`src/rtl/mips_pkg.sv`:
```
// Shared MIPS front-end definitions: instruction width, R/I/J field
// bit positions and the {pc, instr} record carried by the fetch queue.
package mips_pkg;

  localparam int INSTR_W  = 32;

  localparam int OPCODE_HI = 31;
  localparam int OPCODE_LO = 26;
  localparam int RS_HI     = 25;
  localparam int RS_LO     = 21;
  localparam int RT_HI     = 20;
  localparam int RT_LO     = 16;
  localparam int RD_HI     = 15;
  localparam int RD_LO     = 11;
  localparam int SHAMT_HI  = 10;
  localparam int SHAMT_LO  = 6;
  localparam int FUNCT_HI  = 5;
  localparam int FUNCT_LO  = 0;
  localparam int IMM_HI    = 15;
  localparam int IMM_LO    = 0;
  localparam int JADDR_HI  = 25;
  localparam int JADDR_LO  = 0;

  typedef struct packed {
    logic [INSTR_W-1:0] pc;
    logic [INSTR_W-1:0] instr;
  } fetch_entry_t;

endpackage

```
`src/rtl/mips_instr_fields.sv`:
```
// Purely combinational splitter of a MIPS instruction word into its
// opcode/register/shamt/funct/immediate/jump-target fields.
module mips_instr_fields
  import mips_pkg::*;
(
  input  logic [INSTR_W-1:0]           instr_i,
  output logic [OPCODE_HI-OPCODE_LO:0] opcode_o,
  output logic [RS_HI-RS_LO:0]         rs_o,
  output logic [RT_HI-RT_LO:0]         rt_o,
  output logic [RD_HI-RD_LO:0]         rd_o,
  output logic [SHAMT_HI-SHAMT_LO:0]   shamt_o,
  output logic [FUNCT_HI-FUNCT_LO:0]   funct_o,
  output logic [IMM_HI-IMM_LO:0]       imm_o,
  output logic [JADDR_HI-JADDR_LO:0]   jaddr_o
);

  assign opcode_o = instr_i[OPCODE_HI:OPCODE_LO];
  assign rs_o     = instr_i[RS_HI:RS_LO];
  assign rt_o     = instr_i[RT_HI:RT_LO];
  assign rd_o     = instr_i[RD_HI:RD_LO];
  assign shamt_o  = instr_i[SHAMT_HI:SHAMT_LO];
  assign funct_o  = instr_i[FUNCT_HI:FUNCT_LO];
  assign imm_o    = instr_i[IMM_HI:IMM_LO];
  assign jaddr_o  = instr_i[JADDR_HI:JADDR_LO];

endmodule

```
`src/rtl/mips_fetch_queue.sv`:
```
// Fetch-to-decode instruction queue: circular buffer of DEPTH {pc, instr}
// entries, head presented to decode with fields pre-split, cleared by
// flush or by the synchronous active-low reset.
// Optional feature: define MIPS_FETCH_QUEUE_BYPASS_EN to let an offered
// instruction reach decode in the same cycle when the queue is empty.
module mips_fetch_queue
  import mips_pkg::*;
#(
  parameter int DEPTH = 4
) (
  input  logic                     clock,
  input  logic                     reset,
  input  logic                     fetch_valid,
  input  logic [INSTR_W-1:0]       fetch_pc,
  input  logic [INSTR_W-1:0]       fetch_instr,
  output logic                     fetch_ready,
  output logic                     dec_valid,
  input  logic                     dec_ready,
  output logic [INSTR_W-1:0]       dec_pc,
  output logic [INSTR_W-1:0]       dec_pc_plus4,
  output logic [INSTR_W-1:0]       dec_instr,
  output logic [5:0]               dec_opcode,
  output logic [4:0]               dec_rs,
  output logic [4:0]               dec_rt,
  output logic [4:0]               dec_rd,
  output logic [4:0]               dec_shamt,
  output logic [5:0]               dec_funct,
  output logic [15:0]              dec_imm,
  output logic [25:0]              dec_jaddr,
  input  logic                     flush,
  output logic [$clog2(DEPTH):0]   count
);

  localparam int PW = $clog2(DEPTH);
  localparam int CW = PW + 1;

  logic [PW-1:0] wr_ptr_q, wr_ptr_d;
  logic [PW-1:0] rd_ptr_q, rd_ptr_d;
  logic [CW-1:0] count_q, count_d;

  fetch_entry_t  mem_q [DEPTH];
  fetch_entry_t  head;

  logic q_valid;
  logic byp;
  logic push;
  logic pop;

  assign q_valid = (count_q != '0);

`ifdef MIPS_FETCH_QUEUE_BYPASS_EN
  // Empty queue with a consumer ready: hand the offer straight to decode.
  assign byp = !q_valid && fetch_valid && dec_ready && !flush;
`else
  assign byp = 1'b0;
`endif

  // fetch_ready deliberately ignores dec_ready: no decode-to-fetch path.
  assign fetch_ready = reset && (count_q != CW'(DEPTH));
  assign push        = fetch_valid && fetch_ready && !byp && !flush;
  assign pop         = q_valid && dec_ready;
  assign dec_valid   = q_valid || byp;
  assign count       = count_q;

  // Head selection: stored entry, bypassed offer, or all zeros when idle.
  always_comb begin
    head = '0;
    if (q_valid) begin
      head = mem_q[rd_ptr_q];
    end else if (byp) begin
      head.pc    = fetch_pc;
      head.instr = fetch_instr;
    end
  end

  assign dec_pc       = head.pc;
  assign dec_instr    = head.instr;
  assign dec_pc_plus4 = dec_valid ? (head.pc + 32'd4) : '0;

  mips_instr_fields u_fields (
    .instr_i  (head.instr),
    .opcode_o (dec_opcode),
    .rs_o     (dec_rs),
    .rt_o     (dec_rt),
    .rd_o     (dec_rd),
    .shamt_o  (dec_shamt),
    .funct_o  (dec_funct),
    .imm_o    (dec_imm),
    .jaddr_o  (dec_jaddr)
  );

  // Pointer/occupancy next state; reset and flush override push/pop.
  always_comb begin
    wr_ptr_d = wr_ptr_q;
    rd_ptr_d = rd_ptr_q;
    count_d  = count_q;
    if (!reset || flush) begin
      wr_ptr_d = '0;
      rd_ptr_d = '0;
      count_d  = '0;
    end else begin
      if (push) wr_ptr_d = wr_ptr_q + PW'(1);
      if (pop)  rd_ptr_d = rd_ptr_q + PW'(1);
      count_d = count_q + CW'(push) - CW'(pop);
    end
  end

  // Control state register.
  always_ff @(posedge clock) begin
    wr_ptr_q <= wr_ptr_d;
    rd_ptr_q <= rd_ptr_d;
    count_q  <= count_d;
  end

  // Entry storage: written on push only, never reset.
  always_ff @(posedge clock) begin
    if (push) begin
      mem_q[wr_ptr_q] <= '{pc: fetch_pc, instr: fetch_instr};
    end
  end

endmodule
```
`config.mk`:
```
export PLATFORM = asap7
export DESIGN_NAME = mips_fetch_queue
export DESIGN_NICKNAME = d
export VERILOG_FILES = /design/src/rtl/mips_pkg.sv /design/src/rtl/mips_instr_fields.sv /design/src/rtl/mips_fetch_queue.sv
export SDC_FILE = /design/constraint.sdc
export NUM_CORES = 1
export LEC_CHECK = 0
export ABC_AREA = 1
export BUFFER_PORTS_ARGS = -buffer_cell BUFx2_ASAP7_75t_R
export CAP_MARGIN = 20
export CORE_ASPECT_RATIO = 0.8
export CORE_MARGIN = 0.75
export CORE_UTILIZATION = 55
export CORNER = TC
export DETAILED_ROUTE_END_ITERATION = 6
export PLACE_DENSITY = 0.8
export SYNTH_ARGS = -nofsm -noshare
export SYNTH_HDL_FRONTEND = slang
export SYNTH_SLANG_ARGS = --single-unit
```
`constraint.sdc`:
```
# times in ps, capacitances in fF
create_clock -name clock -period 400 [get_ports clock]
set_input_delay 80 -clock clock [delete_from_list [all_inputs] [get_ports clock]]
set_output_delay 80 -clock clock [all_outputs]
set_load 2 [all_outputs]
```
# ---- Word-level counts from Yosys, hierarchy flattened
# Memory sizes are Yosys's and may differ from the RTL's. A register that Yosys moved wholly into a read port is not among the register bits.
# Cells that the tools add are included.
dict set report classes {
  n_addsub 5
  n_eq_ne 1
  muxes 6
  reduce_logical 8
}
# op n
set op_table {}
lappend op_table {{$mux W64} 1}
lappend op_table {{$add A32 B3 Y32 const B} 1}
lappend op_table {{$mux W32} 1}
lappend op_table {{$add A2 B1 Y2 const B} 2}
lappend op_table {{$logic_and A1 B1 Y1} 4}
lappend op_table {{$mux W2} 2}
lappend op_table {{$add A3 B1 Y3} 1}
lappend op_table {{$ne A3 B3 Y1 const B} 1}
lappend op_table {{$reduce_bool A3 Y1} 1}
lappend op_table {{$sub A3 B1 Y3} 1}
lappend op_table {{$logic_not A1 Y1} 2}
lappend op_table {{$mux W1} 2}
lappend op_table {{$logic_or A1 B1 Y1} 1}
dict set report word_totals {
  register_bits 7
  ramBits 256
  in_bits 69
  out_inout_bits 175
  wordCells 24
  n_memories 1
}
# name depth word_bits read_ports rd_clocked_by_memory_dff write_ports line
set memory_table {}
lappend memory_table {mem_q 4 64 1 1 1 mips_fetch_queue.sv:41} ;# fetch_entry_t mem_q [DEPTH];

# ---- Logic depth before layout (Yosys ltp)
# Gate-level depths: netlist (run 1).
dict set report logic_depth {
  depth_word 6
  ltp_mapped 13
  ltp_nobuf 11
}

# ---- Hierarchy
# A second synthesis (run 1) with hierarchy kept.
dict set report unflattened {
  cells_unflattened 1694
  hier_area_um2 205.622
}
# mod n_inst cells_each area_per_inst_um2 seq_area_each_um2
set by_module_without_submodules {}
lappend by_module_without_submodules {mips_fetch_queue 1 1620 200.227 77.274}
lappend by_module_without_submodules {mips_instr_fields 1 74 5.395 0.000}

# ---- Worst setup path before layout (run 1)
# Ideal clock, no wire load.
dict set report synth_timing {
  path_type {register to output}
  startpoint {reg count_q[0], in the netlist count[0]}
  endpoint {out dec_pc_plus4[27]}
  t_arrival_ps 313.3
  required_ps 320.0
  setup_slack_ps 6.7
  stages_incl_launch_ff 12
  n_path_buf 2
  path_cell_list {DFFHQNx1 NAND3x2 INVx2 BUFx4f BUFx3 AOI21x1 NAND2x1 NOR2x1 NAND2x1 NOR2x1 AND2x2 NOR2x2}
}
dict set report synth_between {
  elab_chain_len 4
}
# item line
set synth_lines {}
lappend synth_lines {{start, declared} mips_fetch_queue.sv:39} ;# logic [CW-1:0] count_q, count_d;
lappend synth_lines {{start signal, assigned} mips_fetch_queue.sv:112} ;# count_q <= count_d;
lappend synth_lines {{$reduce_bool A3 Y1} mips_fetch_queue.sv:49} ;# assign q_valid = (count_q != '0);
lappend synth_lines {{$mux W64} mips_fetch_queue.sv:68} ;# if (q_valid) begin
lappend synth_lines {{via dec_pc[25]} mips_fetch_queue.sv:19} ;# output logic [INSTR_W-1:0] dec_pc,
lappend synth_lines {{$add A32 B3 Y32} mips_fetch_queue.sv:78} ;# assign dec_pc_plus4 = dec_valid ? (head.pc + 32'd4) : '0;
lappend synth_lines {{$mux W32} mips_fetch_queue.sv:78}
lappend synth_lines {{end, declared} mips_fetch_queue.sv:20} ;# output logic [INSTR_W-1:0] dec_pc_plus4,
# The timed path passes the listed nets, and every way through them passes these cells.

==> flow_metrics.tcl, run 1 <==
set metrics [dict create \
    wl_m2_microns 1610 \
    cts_tree "built" \
    period_share 1.29 \
    die_w_microns 23.1 \
    n_fill_cell 1932 \
    clk_pin_slew_ps 20 \
    power_mw 1.97 \
    dr_wl_m3_microns 1920 \
    vias 14500 \
    final_cell_mix "AO21x1, NOR2x1, DFFHQNx1, BUFx2, AOI21x1" \
    avgSynthCellArea_sq_um 0.121 \
    grt_usage 0.114 \
    hold_viol 0 \
    status "finished, violations left" \
    rows 63 \
    synthToLayoutAreaGrowth_pct 13.5 \
    maxCapViolations 0 \
    cts_root_buf "BUFx8" \
    syn_nets 1764 \
    setup-violations-final 169 \
    tightestPinTransition_ps 175 \
    fin_ws_ps -117 \
    num_antenna_cells 0 \
    drive_gt1_frac 0.250 \
    p_per_area_nw_per_um2 8430 \
    htree_levels 1 \
    clock-sinks 265 \
    hold_depth 2 \
    crit_family "simple AND/OR/NAND/NOR gates" \
    port_buffers 243 \
    wl_microns 4150 \
    postSynthCellCount 1694 \
    critPathKind "flop to primary output" \
    rr_worst_depth 10 \
    layout_commonest_cell "AO21x1" \
    syn-cell-area_sq_um 206 \
    start_util 0.560 \
    wl_m4_microns 385 \
    fin_nets 1951 \
    crit_fanout 12 \
    max_freq_ghz 1.93 \
    clk_latency_ps 83 \
    place.gp.congestion 0.560 \
    ys_async_sr_fraction 0 \
    wl_per_cell_microns 2.06 \
    worstPathRequired_ps 320 \
    hold_path.class "input port to flop" \
    drv_slew 0 \
    cp_slowest_cell "DFFHQNx3" \
    grt_pass1_wl_microns 6650 \
    vias_per_cell 7.21 \
    period_minus_slack_ps 517 \
    power_leakage_nw 234 \
    worstPathArrival_ps 437 \
    fin_worst_skew_ps 6.16 \
    maxSlewHeadroom 0.453 \
    io_pins 244 \
    grt_pass1_vias 13800 \
    core_sq_um 367 \
    cp-start-kind "flop" \
    synth_cell_type_count 27 \
    critPathCaptureType "primary output" \
    violations "setup timing" \
    ys_warn_count 1 \
    cts_buffers 15 \
    first_pass_iters 4 \
    drc_errors 0 \
    cts_buffer_depth 3 \
    final_area_sq_um 233 \
    synth-seq-area-share 0.376 \
    ant_nets 0 \
    critPathBufInv 4 \
    yosys_register_bits 265 \
    ir_worst_vdd_mv 8.36 \
    path_cells "INVx5, BUFx12f, NOR2x2, OAI21x1, AOI21x1, NAND2x1, NOR2x1, NAND2x2, NOR2x2, NAND2x2, INVx1, NOR2x1, BUFx2" \
    critPathMaxStageDelay_ps 84 \
    synth_ff_type "DFFHQNx1" \
    grt-ovfl-total 0 \
    placedInstanceArea_sq_um 224 \
    finalSetupTns_ps -11374 \
    die_y_microns 18.8 \
    rsz0062_at_grt "true" \
    drtIter0Drc 292 \
    dieArea_sq_um 434 \
    grt_max_degree 77 \
    hpwl_microns 2820 \
    cp.depth 13 \
]
[power by group]
part           switching [mW]  leakage [nW]  total (mW)  internal, mW
Combinational           0.203           167       0.424         0.220
Sequential             0.0679          58.4       0.987         0.919
Clock                   0.272          8.77       0.559         0.286
Total                   0.543           234        1.97          1.43
[layer usage]
metal / GRT usage / share of wire
M2: 0.277 / 0.39
M3: 0.225 / 0.46
M4: 0.0201 / 0.093
M5: 0.0334 / 0.058
M6: 0 / 0
M7: 0 / 0
[metrics by stage]
stage	hold WS [ps]	std cells	setup WS (ps)	utilization
2_1_floorplan	65.8	1694	6.72	-
3_3_place_gp	67.4	1978	-26.7	0.609
3_5_place_dp	67.3	1978	-26.6	0.609
4_1_cts	15.8	2015	-113	0.634
5_1_grt	15.8	2016	-133	0.635
6_report	18.9	2016	-117	0.635
[path summary, 6_finish.rpt]
check,slack (ps),from,endpoint
worst min-delay path,19,fetch_pc[16],mem_q[1][48]
worst max-delay path,-117,flop,dec_pc_plus4[20]
worst min register to register,68,rd_ptr_q[1],flop
worst max register to register,31,count[2],mem_q[3][29]
[flip-flops by register name, indices dropped and copies added (netlist names), named ones only]
signal	cells
mem_q	256
rd_ptr_q	2
wr_ptr_q	2
count	3
[area by class of cell]
type                            instances  area [sq um]  share of cell area
Multi-Input combinational cell       1165           111               0.475
Sequential cell                       265          77.3               0.331
Timing Repair Buffer                  358          32.4               0.139
Clock buffer                           22          5.42              0.0232
Tap cell                              126          3.67              0.0157
Inverter                               76          3.46              0.0148
Clock inverter                          4         0.408             0.00175
[cells in the mapped netlist, drive strengths merged, types with 2 or more instances]
cell / count / area [sq um]
AO21: 396 / 34.6
DFFHQN: 265 / 77.3
NOR2: 399 / 35.4
XOR2: 17 / 2.73
OAI21: 60 / 7.00
OR2: 9 / 0.787
AND3: 8 / 0.700
NAND2: 123 / 11.1
AOI21: 116 / 13.5
NAND3: 4 / 0.773
BUF: 188 / 15.0
AND2: 26 / 2.27
INV: 76 / 3.40
NOR3: 2 / 0.321
[logic make-up after synthesis]
logic type	Yosys count	synth area share
compound gates	574	0.270
simple gates	572	0.250
flops	265	0.376
buf+inv	264	0.0897
xor+xnor	18	0.0140
fa+ha+maj	1	0.000993
[timing repair]
| item | in CTS | in global routing |
|---|---|---|
| setup buffers | 6 | 1 |
| pin swaps | 7 | 10 |
| gates resized for setup | 25 | 12 |
| gates cloned | 5 | 0 |
| hold buffers | 0 | 0 |
| endpoints found under the setup margin | 169 | 169 |
Power figures use the tool's default switching activity.
==> run 2, diff against run 1 <==
Settings changed: PLACE_DENSITY 0.8 to default, PLACE_DENSITY_LB_ADDON from default to 0.3.
==> run 2 against run 1 <==
Compared with the run above:
- first-iteration DRC count fell by 15%
- sequential power about the same
- register-to-register slack worse by 16 ps
- the flow still finishes with violations (setup timing)
==> flow_metrics.tcl, run 2 (synthesis results as in run 1) <==
set metrics [dict create \
    vias_per_cell 7.13 \
    layout_commonest_cell "AO21x1" \
    grt_pass1_wl_microns 6610 \
    hold_path.class "input port to flop" \
    io_pins 244 \
    final_cells 2055 \
    cts_tree "built" \
    first_pass_iters 4 \
    place.gp.congestion 0.581 \
    top_register "mem_q" \
    hold_buffers 0 \
    cts_buffers 16 \
    wl_per_cell_microns 2.07 \
    grt_usage 0.115 \
    p_per_area_nw_per_um2 8480 \
    grt_max_degree 87 \
    critPathKind "flop to primary output" \
    largest_register_ff_count 256 \
    hpwl_microns 2890 \
    dp.cells 1998 \
    clk_pin_slew_ps 21 \
    clk_latency_ps 84 \
    drive_gt1_frac 0.263 \
    wl_microns 4250 \
    ant_nets 0 \
    tightestPinTransition_ps 177 \
    die_w_microns 23.1 \
    fin_nets 1989 \
    drtIter0Drc 249 \
    clock-sinks 265 \
    fin_worst_skew_ps 6.28 \
    maxCapViolations 0 \
    drc_errors 0 \
    port_buffers 243 \
    drv_slew 0 \
    die_y_microns 18.8 \
    pre_cts_ws_ps -23.8 \
    violations "setup timing" \
    cts_buffer_depth 3 \
    grt-ovfl-total 0 \
    core_sq_um 367 \
    worstPathArrival_ps 438 \
    num_antenna_cells 0 \
    status "finished, violations left" \
    fin_util 0.655 \
    period_minus_slack_ps 518 \
    hold_viol 0 \
    rsz0062_at_grt "true" \
    period_share 1.29 \
    htree_levels 1 \
    start_util 0.560 \
    fin_ws_ps -118 \
    cp-start-kind "flop" \
    vias 14600 \
    rows 63 \
    final_cell_mix "AO21x1, NOR2x1, DFFHQNx1, BUFx3, BUFx2" \
    critPathCaptureType "primary output" \
    maxSlewHeadroom 0.447 \
    synthToLayoutAreaGrowth_pct 17.1 \
    power_leakage_nw 255 \
    grt_pass1_vias 13400 \
    ir_worst_vdd_mv 8.03 \
    fin_hold_ws_ps 17.9 \
    max_freq_ghz 1.93 \
    crit_fanout 7 \
    dieArea_sq_um 434 \
    cts_root_buf "BUFx8" \
    setup-violations-final 166 \
    worstPathRequired_ps 320 \
]
==> run 2: cell types whose count changed in the layout (fill, tap and decap cells not counted), moves of 2 or more <==
cell     previous run  this run
BUFx3              75       203
BUFx2             243       134
BUFx12f             3        15
BUFx6f             24        36
NOR2x1            380       384
NOR2x2             19        15
BUFx10              6         4
BUFx8               5         3
INVx5               1         3
NAND2x1           114       116
NAND2x2             9         7
==> run 2: path summary, 6_finish.rpt <==
path	slack [ps]	start	cells past startpoint	endpoint
max reg2reg	15	count[2]	10	mem_q[3][21]
max	-118	flop	12	dec_pc_plus4[27]
min reg2reg	64	rd_ptr_q[1]	2	flop
min	18	fetch_pc[8]	2	mem_q[2][40]
==> run 2: layout make-up <==
class	count	area, sq um
Clock inverter	4	0.598
Multi-Input combinational cell	1165	110
Clock buffer	24	6.33
Timing Repair Buffer	395	38.9
Inverter	76	3.50
Sequential cell	265	77.3
Fill cell	1950	127
Tap cell	126	3.67
==> run 2: layer usage <==
layer	track usage	vias up	routed length (microns)
M6	0	0	0
M2	0.293	7749	1710
M4	0.0235	215	417
M3	0.216	820	1910
M1	-	5863	-
M5	0.0304	0	215
M7	0	-	0
==> run 2: critical path: stages, from the launching register on <==
cell	delay [ps]
DFFHQNx3	84
INVx5	23
BUFx3	31
NOR2x1	15
OAI21x1	21
AOI21x1	20
NAND2x1	23
NOR2x1	20
NAND2x2	26
NOR2x1	26
AND2x2	29
NOR2x2	10
BUFx2	21
==> run 2: power by group <==
| part | switching (mW) | internal (mW) | total, mW |
|---|---|---|---|
| combinational | 0.204 | 0.232 | 0.436 |
| clock | 0.282 | 0.337 | 0.619 |
| sequential | 0.0673 | 0.919 | 0.986 |
| total | 0.553 | 1.49 | 2.04 |
==> run 2: per-stage QoR <==
stage | cell area (sq um) | setup TNS [ps] | power (mW)
floorplan | 206 | 0 | 1.34
global placement | 226 | -372 | 1.43
detailed placement | 226 | -446 | 1.43
CTS | 235 | -8195 | 2.04
global route | 241 | -11435 | 2.10
finish | 241 | -9361 | 2.04
==> run 2: repair_timing <==
| item | 4_1_cts | 5_1_grt |
|---|---|---|
| setup buffers | 3 | 20 |
| resized for setup | 83 | 101 |
| pin swaps | 1 | 36 |
| setup endpoints to repair | 168 | 169 |
| cloned | 1 | 5 |
==> run 3, diff against run 2 <==
Settings changed: SYNTH_HIERARCHICAL from default to 1, SYNTH_MINIMUM_KEEP_SIZE from default to 0.
==> run 3 against run 2 <==
Compared with the run above:
- critical path depth grew 1
- hold slack worse by 1.4 ps
- largest power group unchanged
- the flow still finishes with violations (setup timing)
- clock skew grew 1.6 ps
- combinational power is essentially flat
==> flow_metrics.tcl, run 3 <==
set metrics [dict create \
    fin_util 0.653 \
    seqPwrFrac 0.493 \
    crit_fanout 29 \
    port_buffers 243 \
    rows 63 \
    final_area_sq_um 240 \
    max_freq_ghz 1.93 \
    die_y_microns 18.8 \
    grt_use_m4 0.0244 \
    wl_microns 4230 \
    hold_buffers 0 \
    fin_ws_ps -118 \
    die_w_microns 23.1 \
    grt-ovfl-total 0 \
    p_per_area_nw_per_um2 8360 \
    grt_pass1_wl_microns 6490 \
    layout_commonest_cell "AO21x1" \
    wl_m4_microns 380 \
    largest_register_ff_count 256 \
    grt.m2_usage 0.277 \
    top_register "mem_q" \
    synthToLayoutAreaGrowth_pct 16.6 \
    period_share 1.30 \
    worstPathRequired_ps 320 \
    grt_max_degree 67 \
    yosysMostFrequentCell "AO21x1" \
    p_sw_mw 0.551 \
    yosysTopAreaCell "DFFHQNx1" \
    io_pins 244 \
    top_usage_layer "M2" \
    setup-violations-final 167 \
    ys_warn_count 33 \
    place.gp.congestion 0.574 \
    critPathCaptureType "primary output" \
    ys_async_sr_fraction 0 \
    ir_worst_vdd_mv 5.80 \
    grt_use_m3 0.217 \
    cts_buffers 16 \
    hold_path.class "input port to flop" \
    clock-sinks 265 \
    start_util 0.560 \
    grt_usage 0.113 \
    num_antenna_cells 0 \
    synth_area_leaders "DFFHQNx1, AO21x1, NOR2x1" \
    dr_wl_m3_microns 1950 \
    vias_per_cell 7.12 \
    power_leakage_nw 253 \
    final_cell_mix "AO21x1, NOR2x1, DFFHQNx1, BUFx3, BUFx2" \
    cp-start-kind "flop" \
    violations "setup timing" \
    avgSynthCellArea_sq_um 0.121 \
    wl_per_cell_microns 2.07 \
    drtIter0Drc 305 \
    syn-cell-area_sq_um 206 \
    postSynthCellCount 1694 \
    drv_slew 0 \
    swShare 0.275 \
    synth_common_cells "AO21x1, NOR2x1, DFFHQNx1" \
    cts_root_buf "BUFx8" \
    drc_errors 0 \
    finalSetupTns_ps -9093 \
    vias 14600 \
    clk_pin_slew_ps 23 \
    placedInstanceArea_sq_um 224 \
    p_int_mw 1.45 \
    multi_input_area_sq_um 111 \
    hpwl_microns 2870 \
    dieArea_sq_um 434 \
    wl_m2_microns 1690 \
    period_minus_slack_ps 518 \
    synth_top_area_frac 0.376 \
    hold_viol 0 \
    cts_tree "built" \
    clk_latency_ps 85 \
    htree_levels 1 \
    n_fill_cell 1990 \
    clkPwrFrac 0.291 \
    ant_nets 0 \
    maxCapViolations 0 \
    pre_cts_ws_ps -27.0 \
    regArea_sq_um 77.3 \
    syn_nets 1764 \
    synth_ff_type "DFFHQNx1" \
    fin_worst_skew_ps 7.91 \
    synth-seq-area-share 0.376 \
    combPwrFrac 0.216 \
    core_sq_um 367 \
    synth_cell_type_count 27 \
    grt_pass1_vias 13400 \
    drive_gt1_frac 0.265 \
    critPathKind "flop to primary output" \
    status "finished, violations left" \
    yosys_register_bits 265 \
    cts_buffer_depth 3 \
    worstPathArrival_ps 438 \
    fin_nets 1983 \
    rsz0062_at_grt "true" \
    tightestPinTransition_ps 186 \
    first_pass_iters 2 \
    maxSlewHeadroom 0.418 \
]
==> run 3: what timing repair did <==
item | in CTS | in global routing
setup endpoints to repair | 167 | 170
setup buffers | 6 | 19
resized for setup | 121 | 83
pin swaps | 9 | 36
cloned | 1 | 4
==> run 3: final cells by class <==
type / count / share of cell area
clock buffer: 25 / 0.0244
clock inverter: 3 / 0.00225
inverter: 76 / 0.0147
multi-input combinational: 1165 / 0.463
sequential: 265 / 0.322
tap: 126 / 0.0153
timing repair buffer: 389 / 0.158
==> run 3: logic make-up after synthesis <==
group           share of synthesized area
compound gates                      0.270
simple gates                        0.250
flops                               0.376
buf+inv                            0.0897
xor+xnor                           0.0140
fa+ha+maj                        0.000993
==> run 3: worst paths after layout <==
| check | from | to | slack [ps] | cells after the start |
|---|---|---|---|---|
| worst max-delay path | flop | dec_pc_plus4[20] | -118 | 13 |
| worst min-delay path | fetch_instr[21] | mem_q[0][21] | 17 | 2 |
| worst max register to register | count[2] | mem_q[1][29] | 16 | 10 |
| worst min register to register | rd_ptr_q[1] | flop | 65 | 2 |
==> run 3: metal layers <==
layer  up-vias  part of all wire
M7           -                 0
M6           0                 0
M5           0             0.051
M4         212             0.090
M3         803              0.46
M2        7727              0.40
M1        5851                 -
==> run 3: critical path: stages, from the launching register on <==
cell and delay [ps]:
DFFHQNx3 71, BUFx3 25, BUFx12f 24, AOI21x1 20
NAND2x1 16, AOI21x1 21, NAND2x1 26, NOR2x1 21
NAND2x1 22, NOR2x2 19, NAND2x1 22, INVx1 13
NOR2x1 12, BUFx2 22
==> run 3: power by group through the flow <==
stage | Clock, mW | Combinational [mW] | Sequential, mW
3_5_place_dp | 0 | 0.417 | 1.01
4_1_cts | 0.588 | 0.429 | 0.989
3_3_place_gp | 0 | 0.412 | 1.01
5_1_grt | 0.610 | 0.456 | 0.991
6_report | 0.583 | 0.434 | 0.988
2_1_floorplan | 0 | 0.337 | 1.01
==> run 3: through the flow <==
| step | hold WS [ps] | std cells | total power [mW] |
|---|---|---|---|
| floorplan | 65.8 | 1694 | 1.34 |
| global placement | 67.4 | 1992 | 1.42 |
| detailed placement | 69.2 | 1992 | 1.43 |
| CTS | 17.0 | 2027 | 2.01 |
| global route | 14.8 | 2049 | 2.06 |
| finish | 16.5 | 2049 | 2.01 |
